===== config.mk =====
export PLATFORM = ihp-sg13g2
export DESIGN_NAME = rtc_escritura
export DESIGN_NICKNAME = d
export VERILOG_FILES = /design/src/rtl/rtc_escritura.sv
export SDC_FILE = /design/constraint.sdc
export NUM_CORES = 1
export LEC_CHECK = 0
export BUFFER_PORTS_ARGS = -buffer_cell sg13g2_buf_1
export CAP_MARGIN = 20
export CORE_ASPECT_RATIO = 0.8
export CORE_UTILIZATION = 60
export CTS_BUF_LIST = sg13g2_buf_4
export DETAILED_ROUTE_END_ITERATION = 8
export PLACE_DENSITY = 0.87
export SYNTH_ARGS = -nofsm -noshare
export SYNTH_HDL_FRONTEND = slang
export SYNTH_SLANG_ARGS = --single-unit

===== constraint.sdc =====
create_clock -name clk -period 2.32 [get_ports clk]
set_input_delay 0.464 -clock clk [delete_from_list [all_inputs] [get_ports clk]]
set_output_delay 0.464 -clock clk [all_outputs]
set_load 0.005 [all_outputs]

===== src/rtl/rtc_escritura.sv =====
// rtc_escritura: write-side sequencer for the RTC register bus.
// A start pulse latches either the time/date set (7 registers) or the timer
// set (3 registers). Each value goes out as one req/ack bus transaction, and
// the sequence ends with a transfer-command write. A missing ack aborts the
// sequence with a one-cycle err pulse.
module rtc_escritura #(
    parameter int unsigned ACK_TIMEOUT = 255,
    parameter logic [7:0]  CMD_ADDR    = 8'hF1,
    parameter logic [7:0]  CMD_TIME    = 8'hF0,
    parameter logic [7:0]  CMD_TIMER   = 8'hF2
) (
    input  logic       clk,
    input  logic       reset,
    input  logic       start,
    input  logic       sel,
    input  logic [7:0] Seg,
    input  logic [7:0] Min,
    input  logic [7:0] Hor,
    input  logic [7:0] Date,
    input  logic [7:0] Mes,
    input  logic [7:0] Year,
    input  logic [7:0] Day,
    input  logic [7:0] SegT,
    input  logic [7:0] MinT,
    input  logic [7:0] HorT,
    output logic [7:0] Direc,
    output logic [7:0] WD,
    output logic       wr_req,
    input  logic       wr_ack,
    output logic       busy,
    output logic       done,
    output logic       err
);

    // The last WAIT cycle that is still allowed to see an ack.
    localparam logic [7:0] TMO_LAST = 8'(ACK_TIMEOUT - 1);

    typedef enum logic [2:0] {
        S_IDLE, S_LOAD, S_REQ, S_WAIT, S_GAP, S_DONE, S_ERR
    } state_t;

    state_t     state, state_nx;
    logic       sel_q;
    logic [7:0] seg_q, min_q, hor_q, date_q, mes_q, year_q, day_q;
    logic [7:0] segt_q, mint_q, hort_q;
    logic [2:0] idx;
    logic [7:0] tmo_cnt;
    logic [7:0] tbl_addr, tbl_data;
    logic       last_entry;

    // Register table lookup: address/data pair for the current index.
    always_comb begin
        tbl_addr = 8'd0;
        tbl_data = 8'd0;
        case ({sel_q, idx})
            4'b0_000: begin tbl_addr = 8'd0;     tbl_data = seg_q;     end
            4'b0_001: begin tbl_addr = 8'd10;    tbl_data = min_q;     end
            4'b0_010: begin tbl_addr = 8'd20;    tbl_data = hor_q;     end
            4'b0_011: begin tbl_addr = 8'd30;    tbl_data = date_q;    end
            4'b0_100: begin tbl_addr = 8'd40;    tbl_data = mes_q;     end
            4'b0_101: begin tbl_addr = 8'd22;    tbl_data = year_q;    end
            4'b0_110: begin tbl_addr = 8'd24;    tbl_data = day_q;     end
            4'b0_111: begin tbl_addr = CMD_ADDR; tbl_data = CMD_TIME;  end
            4'b1_000: begin tbl_addr = 8'd26;    tbl_data = segt_q;    end
            4'b1_001: begin tbl_addr = 8'd16;    tbl_data = mint_q;    end
            4'b1_010: begin tbl_addr = 8'd5;     tbl_data = hort_q;    end
            4'b1_011: begin tbl_addr = CMD_ADDR; tbl_data = CMD_TIMER; end
            default:  begin tbl_addr = 8'd0;     tbl_data = 8'd0;      end
        endcase
    end

    // The command write is the final table entry for either set.
    assign last_entry = sel_q ? (idx == 3'd3) : (idx == 3'd7);

    // State register.
    always_ff @(posedge clk or negedge reset) begin
        if (!reset) state <= S_IDLE;
        else        state <= state_nx;
    end

    // Next-state and status outputs; all outputs decode from state so reset
    // clears them asynchronously.
    always_comb begin
        state_nx = state;
        wr_req   = 1'b0;
        done     = 1'b0;
        err      = 1'b0;
        busy     = (state != S_IDLE);
        case (state)
            S_IDLE: if (start) state_nx = S_LOAD;
            S_LOAD: state_nx = S_REQ;
            S_REQ:  state_nx = S_WAIT;
            S_WAIT: begin
                wr_req = 1'b1;
                // An ack in the timeout cycle still counts.
                if (wr_ack)                    state_nx = S_GAP;
                else if (tmo_cnt >= TMO_LAST)  state_nx = S_ERR;
            end
            S_GAP:  state_nx = last_entry ? S_DONE : S_LOAD;
            S_DONE: begin done = 1'b1; state_nx = S_IDLE; end
            S_ERR:  begin err  = 1'b1; state_nx = S_IDLE; end
            default: state_nx = S_IDLE;
        endcase
    end

    // Datapath: input latch, table index, bus address/data, timeout counter.
    always_ff @(posedge clk or negedge reset) begin
        if (!reset) begin
            sel_q   <= 1'b0;
            seg_q   <= 8'd0; min_q  <= 8'd0; hor_q  <= 8'd0; date_q <= 8'd0;
            mes_q   <= 8'd0; year_q <= 8'd0; day_q  <= 8'd0;
            segt_q  <= 8'd0; mint_q <= 8'd0; hort_q <= 8'd0;
            idx     <= 3'd0;
            tmo_cnt <= 8'd0;
            Direc   <= 8'd0;
            WD      <= 8'd0;
        end else begin
            case (state)
                S_IDLE: if (start) begin
                    sel_q  <= sel;
                    seg_q  <= Seg;  min_q  <= Min;  hor_q  <= Hor;
                    date_q <= Date; mes_q  <= Mes;  year_q <= Year;
                    day_q  <= Day;
                    segt_q <= SegT; mint_q <= MinT; hort_q <= HorT;
                    idx    <= 3'd0;
                end
                S_LOAD: begin
                    Direc   <= tbl_addr;
                    WD      <= tbl_data;
                    tmo_cnt <= 8'd0;
                end
                // Saturating count of unacknowledged WAIT cycles.
                S_WAIT: if (!wr_ack && tmo_cnt != 8'hFF) tmo_cnt <= tmo_cnt + 8'd1;
                S_GAP:  if (!last_entry) idx <= idx + 3'd1;
                default: ;
            endcase
        end
    end

endmodule


## Word level (Yosys, flattened, before mapping)

Index checks and enable logic that the tools add are counted.

- $add $sub $neg: 2
- $mul: 0
- Divide/modulo/power cells: 0
- Order comparisons: 1
- Eq/ne operators: 24
- Shift-type cells: 0
- Muxes and demuxes: 16
- Bitwise logic cells: 0
- Reductions and logical operators: 12

Operators by type and width:

| kind | count |
|---|---|
| one-hot mux 8 bit (12 select lines) | 1 |
| one-hot mux 8 bit (10 select lines) | 1 |
| two-way mux 3 bit | 6 |
| == test 4 x 3 -> 1 bit, second input constant | 4 |
| == test 4 bit, second input constant | 4 |
| one-hot mux 8 bit (2 select lines) | 1 |
| one-hot mux 3 bit (5 select lines) | 1 |
| == test 3 bit, second input constant | 4 |
| == test 3 x 2 -> 1 bit, second input constant | 3 |
| adder 8 x 1 -> 8 bit, second input constant | 1 |
| == test 4 x 2 -> 1 bit, second input constant | 2 |
| >= comparator 8 bit, second input constant | 1 |
| two-way mux 8 bit | 1 |
| != test 8 bit, second input constant | 1 |
| != test 2 bit, second input constant | 3 |
| one-hot mux 3 bit (2 select lines) | 1 |
| AND reduction 2 bit | 3 |
| == test 4 x 1 -> 1 bit, second input constant | 1 |
| logical NOT 4 bit | 1 |
| two-way mux 1 bit | 4 |
| nonzero test 2 bit | 2 |
| adder 3 x 1 -> 3 bit, second input constant | 1 |
| == test 3 x 1 -> 1 bit, second input constant | 1 |
| logical NOT 3 bit | 1 |
| 6 further kinds | 6 |

- Register bits after elaboration: 111
- Latch bits: 0
- Bits in writable memories: 0
- Bits in read-only memories: 0
- Input bits: 85
- Output and inout port bits: 20
- Logic and storage cells: 71
- Memories: 0

## Longest topological paths before layout

Gate-level depths: netlist of run 1.

- Word-level depth: 4
- Depth in mapped cells: 8
- Depth with buffers taken out: 5

## Worst setup path after synthesis of run 1

No wires, ideal clock.

- Path type: input -> register
- Start: input start
- End: register sel_q
- Setup time: 0.122 ns
- Data arrival time: 0.917 ns
- Required time: 2.198 ns
- Path slack: 1.281 ns
- Stages: 4
- Path buffers: 2
- Path through: nand2_1 buf_4 buf_4 mux2_1

- Longest elaborated chain between the ends: 1

RTL lines:

| element | RTL line | text |
|---|---|---|
| start: declaration | 14 | `input logic start,` |
| AND reduction 2 bit (no line) | -- |  |
| end signal: assignment | 120 | `sel_q <= sel;` |
| end: declaration | 43 | `logic sel_q;` |

No other way between the ends.
A chain may end at the register's enable or synchronous reset.

## Final worst setup path of run 1

- Start: register state[0]
- End: output wr_req

- Longest elaborated chain between the ends: 2

RTL lines:

| element | RTL line | text |
|---|---|---|
| start: declaration | 42 | `state_t state, state_nx;` |
| start signal: assignment | 78 | `else state <= state_nx;` |
| == test 3 x 2 -> 1 bit | 89 | `case (state)` |
| two-way mux 1 bit | 89 |  |
| end: declaration | 28 | `output logic wr_req,` |

No other way between the ends.

==> flow_summary.yaml, run 1 <==
sta:
  fmax_ghz: 0.6829
  setup_viol: 0
  maxSlewViolCount: 0
  worst_pin_slew_ps: 347.6
  fin_skew_ps: 5.396
  drv_fanout: 1
  slew_headroom: 0.8614
  period_minus_slack_ps: 1464
  worst_slack_ps: 855.7
  fin_tns_setup_ps: 0
  fin_crit_sh: 0.6312
  rsz0062_at_grt: "false"
  hold_viol: 0
setup_path:
  path_class: "reg -> out"
  r2r-start: "sel_q$_DFFE_PN0P_"
  cp-startpoint: "state[0]$_DFFE_PN0P_"
  rrSetupSlack_ps: 860
  cp_cell_sequence: "nand3b_1 -> inv_1 -> buf_1"
  critical_path.max_stage_delay_ps: 300
  crit_slowest_cell: "nand3b_1"
  cp-end-kind: "output pin"
  r2r-end: "WD[5]$_DFFE_PN0P_"
  rr_worst_depth: 7
  cp_data_arrival_time_ps: 1000
  crit_fanout: 7
  crit_path_end: "wr_req"
  startpoint_type: "flop"
  cp.required_ps: 1860
drt:
  ant_nets: 0
  vias_per_cell: 6.647
  first_pass_iters: 5
  drc_errors: 0
  drtIter0Drc: 265
  routed_wl_microns: 18940
  vias: 4048
  wl_per_cell_microns: 31.10
cts:
  clk_latency_ps: 290
  cts_max_level: 4
  cts_tree: "done"
  cts_buffers: 17
  postCtsResizedCells: 0
  post-cts-setup-buffer-count: 0
  max-clock-path-buffers: 2
  path_clk_slew_ps: 50
  cts.sinks: 110
  cts_root_buf: "buf_4"
  cts_hold_buf: 0
global_routing:
  grt_pass1_wl_microns: 28970
  antenna_found_initial: 0
  grt_usage: 0.09766
  grt-ovfl-total: 0
  grt_pass1_vias: 4270
  grt_max_degree: 17
power_and_ir_drop:
  p_int_uw: 5160
  leakage_uw: 0.3644
  seqPwrFrac: 0.605
  switching_share: 0.2545
  p_sw_uw: 1761
  combPwrFrac: 0.301
  clock_power_share: 0.094
  power_density_nw_per_um2: 650.8
  max-vdd-ir-drop_mv: 15.12
  power_uw: 6922
final_layout:
  areaGrowthSynthToFinish_pct: 9.960
  multi_input_area_sq_um: 3727
  seqCellArea_sq_um: 5389
  antennaDiodeCount: 0
  n_fill_cell: 722
  fin_nets: 694
  drive_gt1_frac: 0.04269
floorplan:
  core_sq_um: 15520
  die_h_microns: 148.6
  rows: 29
  n_tap_cell: 0
  boundaryPins: 105
  start_util: 0.6231
  die_w_microns: 177.0
  fp.dieArea_sq_um: 26290
hold_path:
  holdCritPathClass: "reg -> reg"
synth:
  synth.avg_cell_area_sq_um: 20.80
  syn-num-nets: 550
  ys_warn_count: 1
  syn_area_sq_um: 9673
  ys_seq_elements: 110
  synth_cell_types: 32
  syn_inst: 465
  synth_ff_type: "dfrbpq_1"
  yosysSeqAreaShare: 0.5572
place:
  dp_slack_ps: 806.1
  place.gp.congestion: 0.5191
  numPortBuffers: 104
  dp_hpwl_microns: 15480
outcome:
  violations: "max-fanout violations"
  status: "finished with violations"
flow_run:
  maxCapViolations: 0
-- per-layer routing --
layer   GRT usage  up-vias  wire length [microns]
Metal1          -     2021                      -
Metal2     0.2343     1872                   9236
Metal5          0        -                      6
Metal3     0.1611      153                   8841
Metal4   0.003476        2                    854
-- flip-flops by register name, summed over array words and instances (netlist names) --
register	cells
WD	8
date_q	8
day_q	8
hor_q	8
hort_q	8
mes_q	8
min_q	8
mint_q	8
seg_q	8
segt_q	8
tmo_cnt	8
year_q	8
Direc	7
idx	3
state	3
sel_q	1
-- synth_stat cells (15+ instances only) --
cell	number	share of area
inv_1	15	0.0084
nand3_1	28	0.026
dfrbpq_1	110	0.56
a22oi_1	21	0.024
nand2_1	20	0.015
mux2_1	93	0.17
nor2b_1	20	0.019
o21ai_1	21	0.020
a21oi_1	27	0.025
buf_2	15	0.014
nor2_1	16	0.012
buf_4	15	0.023
-- stage by stage --
step / hold WS [ps] / instances / util / cell area (sq um)
after floorplan: 268.2 / 465 / - / 9673
after detailed placement: 281.2 / 590 / 0.6686 / 10380
after CTS: 295.1 / 609 / 0.6852 / 10640
after global placement: 271.2 / 590 / 0.6686 / 10380
final: 295.1 / 609 / 0.6852 / 10640
after global routing: 315.4 / 609 / 0.6852 / 10640
-- kinds of logic (layout without fill, tap and decap cells) --
logic type	Yosys count	in the layout	synth area share
flops	110	110	0.5572
mux	96	96	0.1844
buf+inv	52	196	0.05759
xor+xnor	2	2	0.003002
simple gates	130	130	0.1208
compound gates	75	75	0.07702
-- power by group through the flow --
stage / clock network [uW] / registers [uW] / logic [uW]
after floorplan: 0 / 4040 / 1710
after global placement: 0 / 4190 / 1970
after detailed placement: 0 / 4230 / 2060
after CTS: 655 / 4190 / 2060
after global routing: 717 / 4270 / 2260
final: 647 / 4190 / 2080
-- critical path, delay by kind of cell (launching register included) --
family | cells | cell delay [ps]
AND/OR/NAND/NOR | 1 | 300
flip-flops | 1 | 250
buffers and inverters | 2 | 160
-- layout by cell type (no fill, tap or decap) --
master and instances:
inv_1 17, nand4_1 5, buf_4 17, nor2_2 2, a221oi_1 2, dfrbpq_1 110
nand3_1 28, nor2b_2 2, mux2_2 1, mux2_1 93, a21o_1 3, nand2_1 20
nand2b_1 7, mux4_1 2, nor2_1 16, nor3_1 7, a22oi_1 21, nor2b_1 20
and3_1 3, a21oi_2 1, nor4_1 4, xor2_1 1, nand3b_1 3, o21ai_1 21
xnor2_1 1, buf_1 159, buf_2 3, a21oi_1 27, and4_1 1, and2_1 12
-- worst min-delay path by stage --
| stage | from | end | slack, ps | depth (start not counted) |
|---|---|---|---|---|
| floorplan | tmo_cnt[7]$_DFFE_PN0P_ | tmo_cnt[7]$_DFFE_PN0P_ | 270 | 2 |
| global placement | Direc[4]$_DFFE_PN0P_ | Direc[4]$_DFFE_PN0P_ | 270 | 2 |
| detailed placement | Direc[3]$_DFFE_PN0P_ | Direc[3]$_DFFE_PN0P_ | 280 | 2 |
| CTS | Direc[3]$_DFFE_PN0P_ | Direc[3]$_DFFE_PN0P_ | 300 | 2 |
| global route | Min[4] | min_q[4]$_DFFE_PN0P_ | 320 | 2 |
| finish | Direc[3]$_DFFE_PN0P_ | Direc[3]$_DFFE_PN0P_ | 300 | 2 |
-- final cells by class --
class / instances / area share
Timing Repair Buffer: 162 / 0.1111
Clock buffer: 17 / 0.02320
Inverter: 15 / 0.007677
Sequential cell: 110 / 0.5067
Clock inverter: 2 / 0.001024
Multi-Input combinational cell: 303 / 0.3504
Power figures use the tool's default switching activity.
==> run 2, diff against run 1 <==
--- a/config.mk
+++ b/config.mk
@@ -8,10 +8,10 @@
 export BUFFER_PORTS_ARGS = -buffer_cell sg13g2_buf_1
 export CAP_MARGIN = 20
 export CORE_ASPECT_RATIO = 0.8
-export CORE_UTILIZATION = 60
+export CORE_UTILIZATION = 52
 export CTS_BUF_LIST = sg13g2_buf_4
 export DETAILED_ROUTE_END_ITERATION = 8
-export PLACE_DENSITY = 0.87
+export PLACE_DENSITY = 0.8
 export SYNTH_ARGS = -nofsm -noshare
 export SYNTH_HDL_FRONTEND = slang
 export SYNTH_SLANG_ARGS = --single-unit
==> constraint.sdc (replaced) <==
create_clock -name clk -period 1.2 [get_ports clk]
set_input_delay 0.24 -clock clk [delete_from_list [all_inputs] [get_ports clk]]
set_output_delay 0.24 -clock clk [all_outputs]
set_load 0.005 [all_outputs]
==> run 2 against run 1 <==
Final area increased by 5.5%. The run still ends with max-fanout violations unresolved. Combinational power up 110%. Register-to-register slack got worse by 810 ps. Setup slack got worse by 810 ps. Clock skew rose by 5.4 ps. Non-clock buffer count is 29 higher. Critical endpoint is now WD[1]$_DFFE_PN0P_. Count of clock-buffer cells in the layout unchanged.
==> flow_summary.yaml, run 2 (synthesis gave the netlist of run 1 again) <==
outcome:
  status: "finished with violations"
  violations: "max-fanout violations"
final_layout:
  fin_nets: 723
  n_fill_cell: 883
  final_cells: 638
  multi_input_area_sq_um: 3738
  drive_gt1_frac: 0.1160
  layout_common_cells: "buf_1, dfrbpq_1, mux2_1"
  final_common_cell: "buf_1"
  antennaDiodeCount: 0
  seqCellArea_sq_um: 5398
  areaGrowthSynthToFinish_pct: 15.98
sta:
  worst_pin_slew_ps: 337.1
  drv_fanout: 1
  setup_viol: 0
  worst_slack_ps: 41.71
  fin_tns_setup_ps: 0
  holdWs_ps: 124.1
  hold_viol: 0
  period_minus_slack_ps: 1158
  fin_crit_sh: 0.9652
  slew_headroom: 0.8656
  maxSlewViolCount: 0
  fin_skew_ps: 10.84
  rsz0062_at_grt: "true"
  fmax_ghz: 0.8633
setup_path:
  crit_fanout: 7
  cp_cell_sequence: "buf_8 -> buf_2 -> buf_2 -> a21oi_1 -> a21oi_1 -> a221oi_1 -> a22oi_1"
  critPathBufInv: 3
  path_class: "reg -> reg"
  critical_path.max_stage_delay_ps: 230
  cp_data_arrival_time_ps: 1330
  crit_slowest_cell: "dfrbpq_2"
  startpoint_type: "flop"
  cp-end-kind: "flop"
  cp.required_ps: 1370
  path_delay_family: "compound AO/OA/AOI/OAI gates"
power_and_ir_drop:
  leakage_uw: 0.4836
  power_uw: 13760
  max-vdd-ir-drop_mv: 17.85
  power_density_nw_per_um2: 1227
drt:
  drtIter0Drc: 266
  vias_per_cell: 6.401
  first_pass_iters: 4
  routed_wl_microns: 19370
  drc_errors: 0
  wl_per_cell_microns: 30.37
  ant_nets: 0
  vias: 4084
hold_path:
  holdCritPathClass: "in -> reg"
cts:
  path_clk_slew_ps: 60
  cts.sinks: 110
  cts_root_buf: "buf_4"
  cts_hold_buf: 0
  cts_buffers: 17
  cts_tree: "done"
  max-clock-path-buffers: 2
  clk_latency_ps: 300
  cts_max_level: 4
place:
  dp_hpwl_microns: 15770
  placed_cells: 611
  numPortBuffers: 104
  dp_slack_ps: -41.59
  place.gp.congestion: 0.5221
global_routing:
  grt_pass1_vias: 4325
  grt_pass1_wl_microns: 29560
  grt-ovfl-total: 0
  grt_max_degree: 17
  antenna_found_initial: 0
  grt_usage: 0.08829
floorplan:
  die_h_microns: 157.0
  die_w_microns: 187.5
  rows: 31
  n_tap_cell: 0
  fp.dieArea_sq_um: 29430
  core_sq_um: 17830
  start_util: 0.5425
  boundaryPins: 105
flow_run:
  maxCapViolations: 0
## run 2: cell types whose count changed in the layout (fill, tap and decap cells not counted), moves of 3 or more
cell | previous run | this run
dfrbpq_1 | 110 | 105
buf_1 | 159 | 148
dfrbpq_2 | 0 | 5
buf_2 | 3 | 22
buf_8 | 0 | 18
buf_4 | 17 | 20
## run 2: metrics by stage
| stage | util | instance area (sq um) |
|---|---|---|
| after CTS | 0.6241 | 11130 |
| after global placement | 0.6087 | 10850 |
| final | 0.6292 | 11220 |
| after global routing | 0.6292 | 11220 |
| after detailed placement | 0.6087 | 10850 |
| after floorplan | - | 9673 |
## run 2: power breakdown
| part | internal, uW | switching (uW) | total, uW |
|---|---|---|---|
| combinational | 2390 | 1960 | 4360 |
| sequential | 7370 | 783 | 8150 |
| clock | 524 | 734 | 1260 |
## run 2: worst paths after layout
check                      slack, ps                     to                  from  depth (start not counted)
min in group asynchronous        410   mes_q[3]$_DFFE_PN0P_                 reset                          1
setup / recovery                  40      WD[1]$_DFFE_PN0P_    idx[1]$_DFFE_PN0P_                          7
hold reg to reg                  300   Direc[2]$_DFFE_PN0P_  Direc[2]$_DFFE_PN0P_                          2
max in group asynchronous        540     idx[0]$_DFFE_PN0P_                 reset                          3
setup reg to reg                  40      WD[1]$_DFFE_PN0P_    idx[1]$_DFFE_PN0P_                          7
hold / removal                   120  mint_q[5]$_DFFE_PN0P_               MinT[5]                          2
## run 2: per-layer routing
layer | global-route usage | vias to the layer above | routed length, microns
Metal5 | 0 | - | 34
Metal4 | 0 | 2 | 704
Metal3 | 0.1407 | 99 | 8741
Metal2 | 0.2233 | 1904 | 9894
Metal1 | - | 2079 | -
## run 2: cell type report
| type | instances | area share |
|---|---|---|
| Sequential cell | 110 | 0.4812 |
| Multi-Input combinational cell | 303 | 0.3332 |
| Timing Repair Buffer | 191 | 0.1553 |
| Clock buffer | 17 | 0.02200 |
| Inverter | 15 | 0.007440 |
| Clock inverter | 2 | 0.0009704 |
## run 2: what timing repair did
item                       in CTS  in global routing
setup endpoints to repair      63                 10
pin swaps                       0                  1
setup buffers                   0                  8
resized for setup               5                 11
==> run 3, diff against run 2 <==
--- a/config.mk
+++ b/config.mk
@@ -8,10 +8,12 @@
 export BUFFER_PORTS_ARGS = -buffer_cell sg13g2_buf_1
 export CAP_MARGIN = 20
 export CORE_ASPECT_RATIO = 0.8
+export CORE_MARGIN = 22
 export CORE_UTILIZATION = 52
 export CTS_BUF_LIST = sg13g2_buf_4
 export DETAILED_ROUTE_END_ITERATION = 8
 export PLACE_DENSITY = 0.8
+export RECOVER_POWER = 50
 export SYNTH_ARGS = -nofsm -noshare
 export SYNTH_HDL_FRONTEND = slang
 export SYNTH_SLANG_ARGS = --single-unit
==> run 3 against run 2 <==
The run still ends with max-fanout violations unresolved. Non-clock buffer count fell by 5. Largest power group unchanged. Sequential cell count stayed put. Critical endpoint is now WD[5]$_DFFE_PN0P_. Maximum frequency increased by 2.2%. Final cell count is 0.78% lower. Core utilization fell by 3.4 points.
==> flow_summary.yaml, run 3 (synthesis gave the netlist of run 1 again) <==
sta:
  drv_fanout: 1
  setup_viol: 0
  period_minus_slack_ps: 1133
  fin_skew_ps: 8.965
  holdWs_ps: 124.1
  slew_headroom: 0.9111
  maxSlewViolCount: 0
  fmax_ghz: 0.8824
  fin_crit_sh: 0.9444
  hold_viol: 0
  fin_tns_setup_ps: 0
  worst_slack_ps: 66.73
  rsz0062_at_grt: "false"
  worst_pin_slew_ps: 223.0
place:
  dp_slack_ps: 25.44
  numPortBuffers: 104
  place_area_sq_um: 10740
  dp_hpwl_microns: 16060
  place.gp.congestion: 0.5547
drt:
  drc_errors: 0
  first_pass_iters: 4
  vias_per_cell: 6.346
  routed_wl_microns: 19510
  drtIter0Drc: 256
  wl_per_cell_microns: 30.82
  ant_nets: 0
  vias: 4017
power_and_ir_drop:
  leakage_uw: 0.5324
  max-vdd-ir-drop_mv: 11.92
  power_uw: 13630
  power_density_nw_per_um2: 1244
global_routing:
  antenna_found_initial: 0
  grt_pass1_vias: 4308
  grt_pass1_wl_microns: 30070
  grt_usage: 0.08063
  grt-ovfl-total: 0
  grt_max_degree: 17
floorplan:
  core_sq_um: 18410
  rows: 32
  start_util: 0.5255
  boundaryPins: 105
  die_h_microns: 166.0
  fp.dieArea_sq_um: 32610
  n_tap_cell: 0
  die_w_microns: 196.5
final_layout:
  layout_common_cells: "buf_1, dfrbpq_1, mux2_1"
  fin_nets: 718
  drive_gt1_frac: 0.08689
  multi_input_area_sq_um: 3738
  antennaDiodeCount: 0
  n_fill_cell: 929
  seqCellArea_sq_um: 5398
  final_common_cell: "buf_1"
  areaGrowthSynthToFinish_pct: 13.32
  fin_area_sq_um: 10960
setup_path:
  startpoint_type: "flop"
  path_class: "reg -> reg"
  crit_fanout: 8
  cp_data_arrival_time_ps: 1310
  cp.required_ps: 1370
  cp-end-kind: "flop"
  rr_worst_depth: 6
cts:
  clk_latency_ps: 300
  path_clk_slew_ps: 50
  max-clock-path-buffers: 2
  cts_root_buf: "buf_4"
  cts.sinks: 110
  cts_hold_buf: 0
  cts_tree: "done"
  cts_buffers: 17
  cts_max_level: 4
outcome:
  violations: "max-fanout violations"
  status: "finished with violations"
hold_path:
  holdCritPathClass: "in -> reg"
  hold_path_depth: 2
flow_run:
  maxCapViolations: 0
run 3: where the power goes:
part,internal (uW),switching [uW],total [uW]
clock,524,738,1260
combinational,2320,1930,4240
sequential,7360,763,8130
run 3: cell type report:
type / count / share of cell area
clock buffers: 17 / 0.02251
clock inverters: 2 / 0.0009932
inverters: 15 / 0.007449
multi-input cells: 303 / 0.3410
flip-flops and latches: 110 / 0.4925
repair buffers: 186 / 0.1356
run 3: worst paths after layout:
path | start | endpoint | slack [ps]
worst max-delay path | idx[2]$_DFFE_PN0P_ | WD[5]$_DFFE_PN0P_ | 70
worst min-delay path | Seg[1] | seg_q[1]$_DFFE_PN0P_ | 120
worst max register to register | idx[2]$_DFFE_PN0P_ | WD[5]$_DFFE_PN0P_ | 70
worst min register to register | tmo_cnt[7]$_DFFE_PN0P_ | tmo_cnt[7]$_DFFE_PN0P_ | 300
max in group asynchronous | reset | mint_q[0]$_DFFE_PN0P_ | 400
min in group asynchronous | reset | segt_q[3]$_DFFE_PN0P_ | 260
run 3: repair_timing:
item | CTS | global route
endpoints found under the hold margin | 0 | 0
setup buffers | 0 | 1
pin swaps | 0 | 1
endpoints found under the setup margin | 2 | 20
resized for setup | 2 | 12
run 3: critical path: stages (launching register included):
cell      delay [ps]
dfrbpq_1         210
nor2b_2          100
o21ai_1          180
buf_8            140
nand3_1           70
nor4_1           200
a21oi_1          100
run 3: routing by layer:
layer / share of wire / up-vias / wire, microns / track usage
Metal2: 0.47 / 1803 / 9221 / 0.1864
Metal5: 0.0015 / - / 30 / 0
Metal3: 0.47 / 134 / 9187 / 0.1377
Metal1: - / 2076 / - / -
Metal4: 0.055 / 4 / 1069 / 0.003650
run 3: stage by stage:
step	utilization	cells
floorplan	-	465
global placement	0.5838	613
detailed placement	0.5838	613
CTS	0.5980	632
global route	0.5955	633
finish	0.5955	633
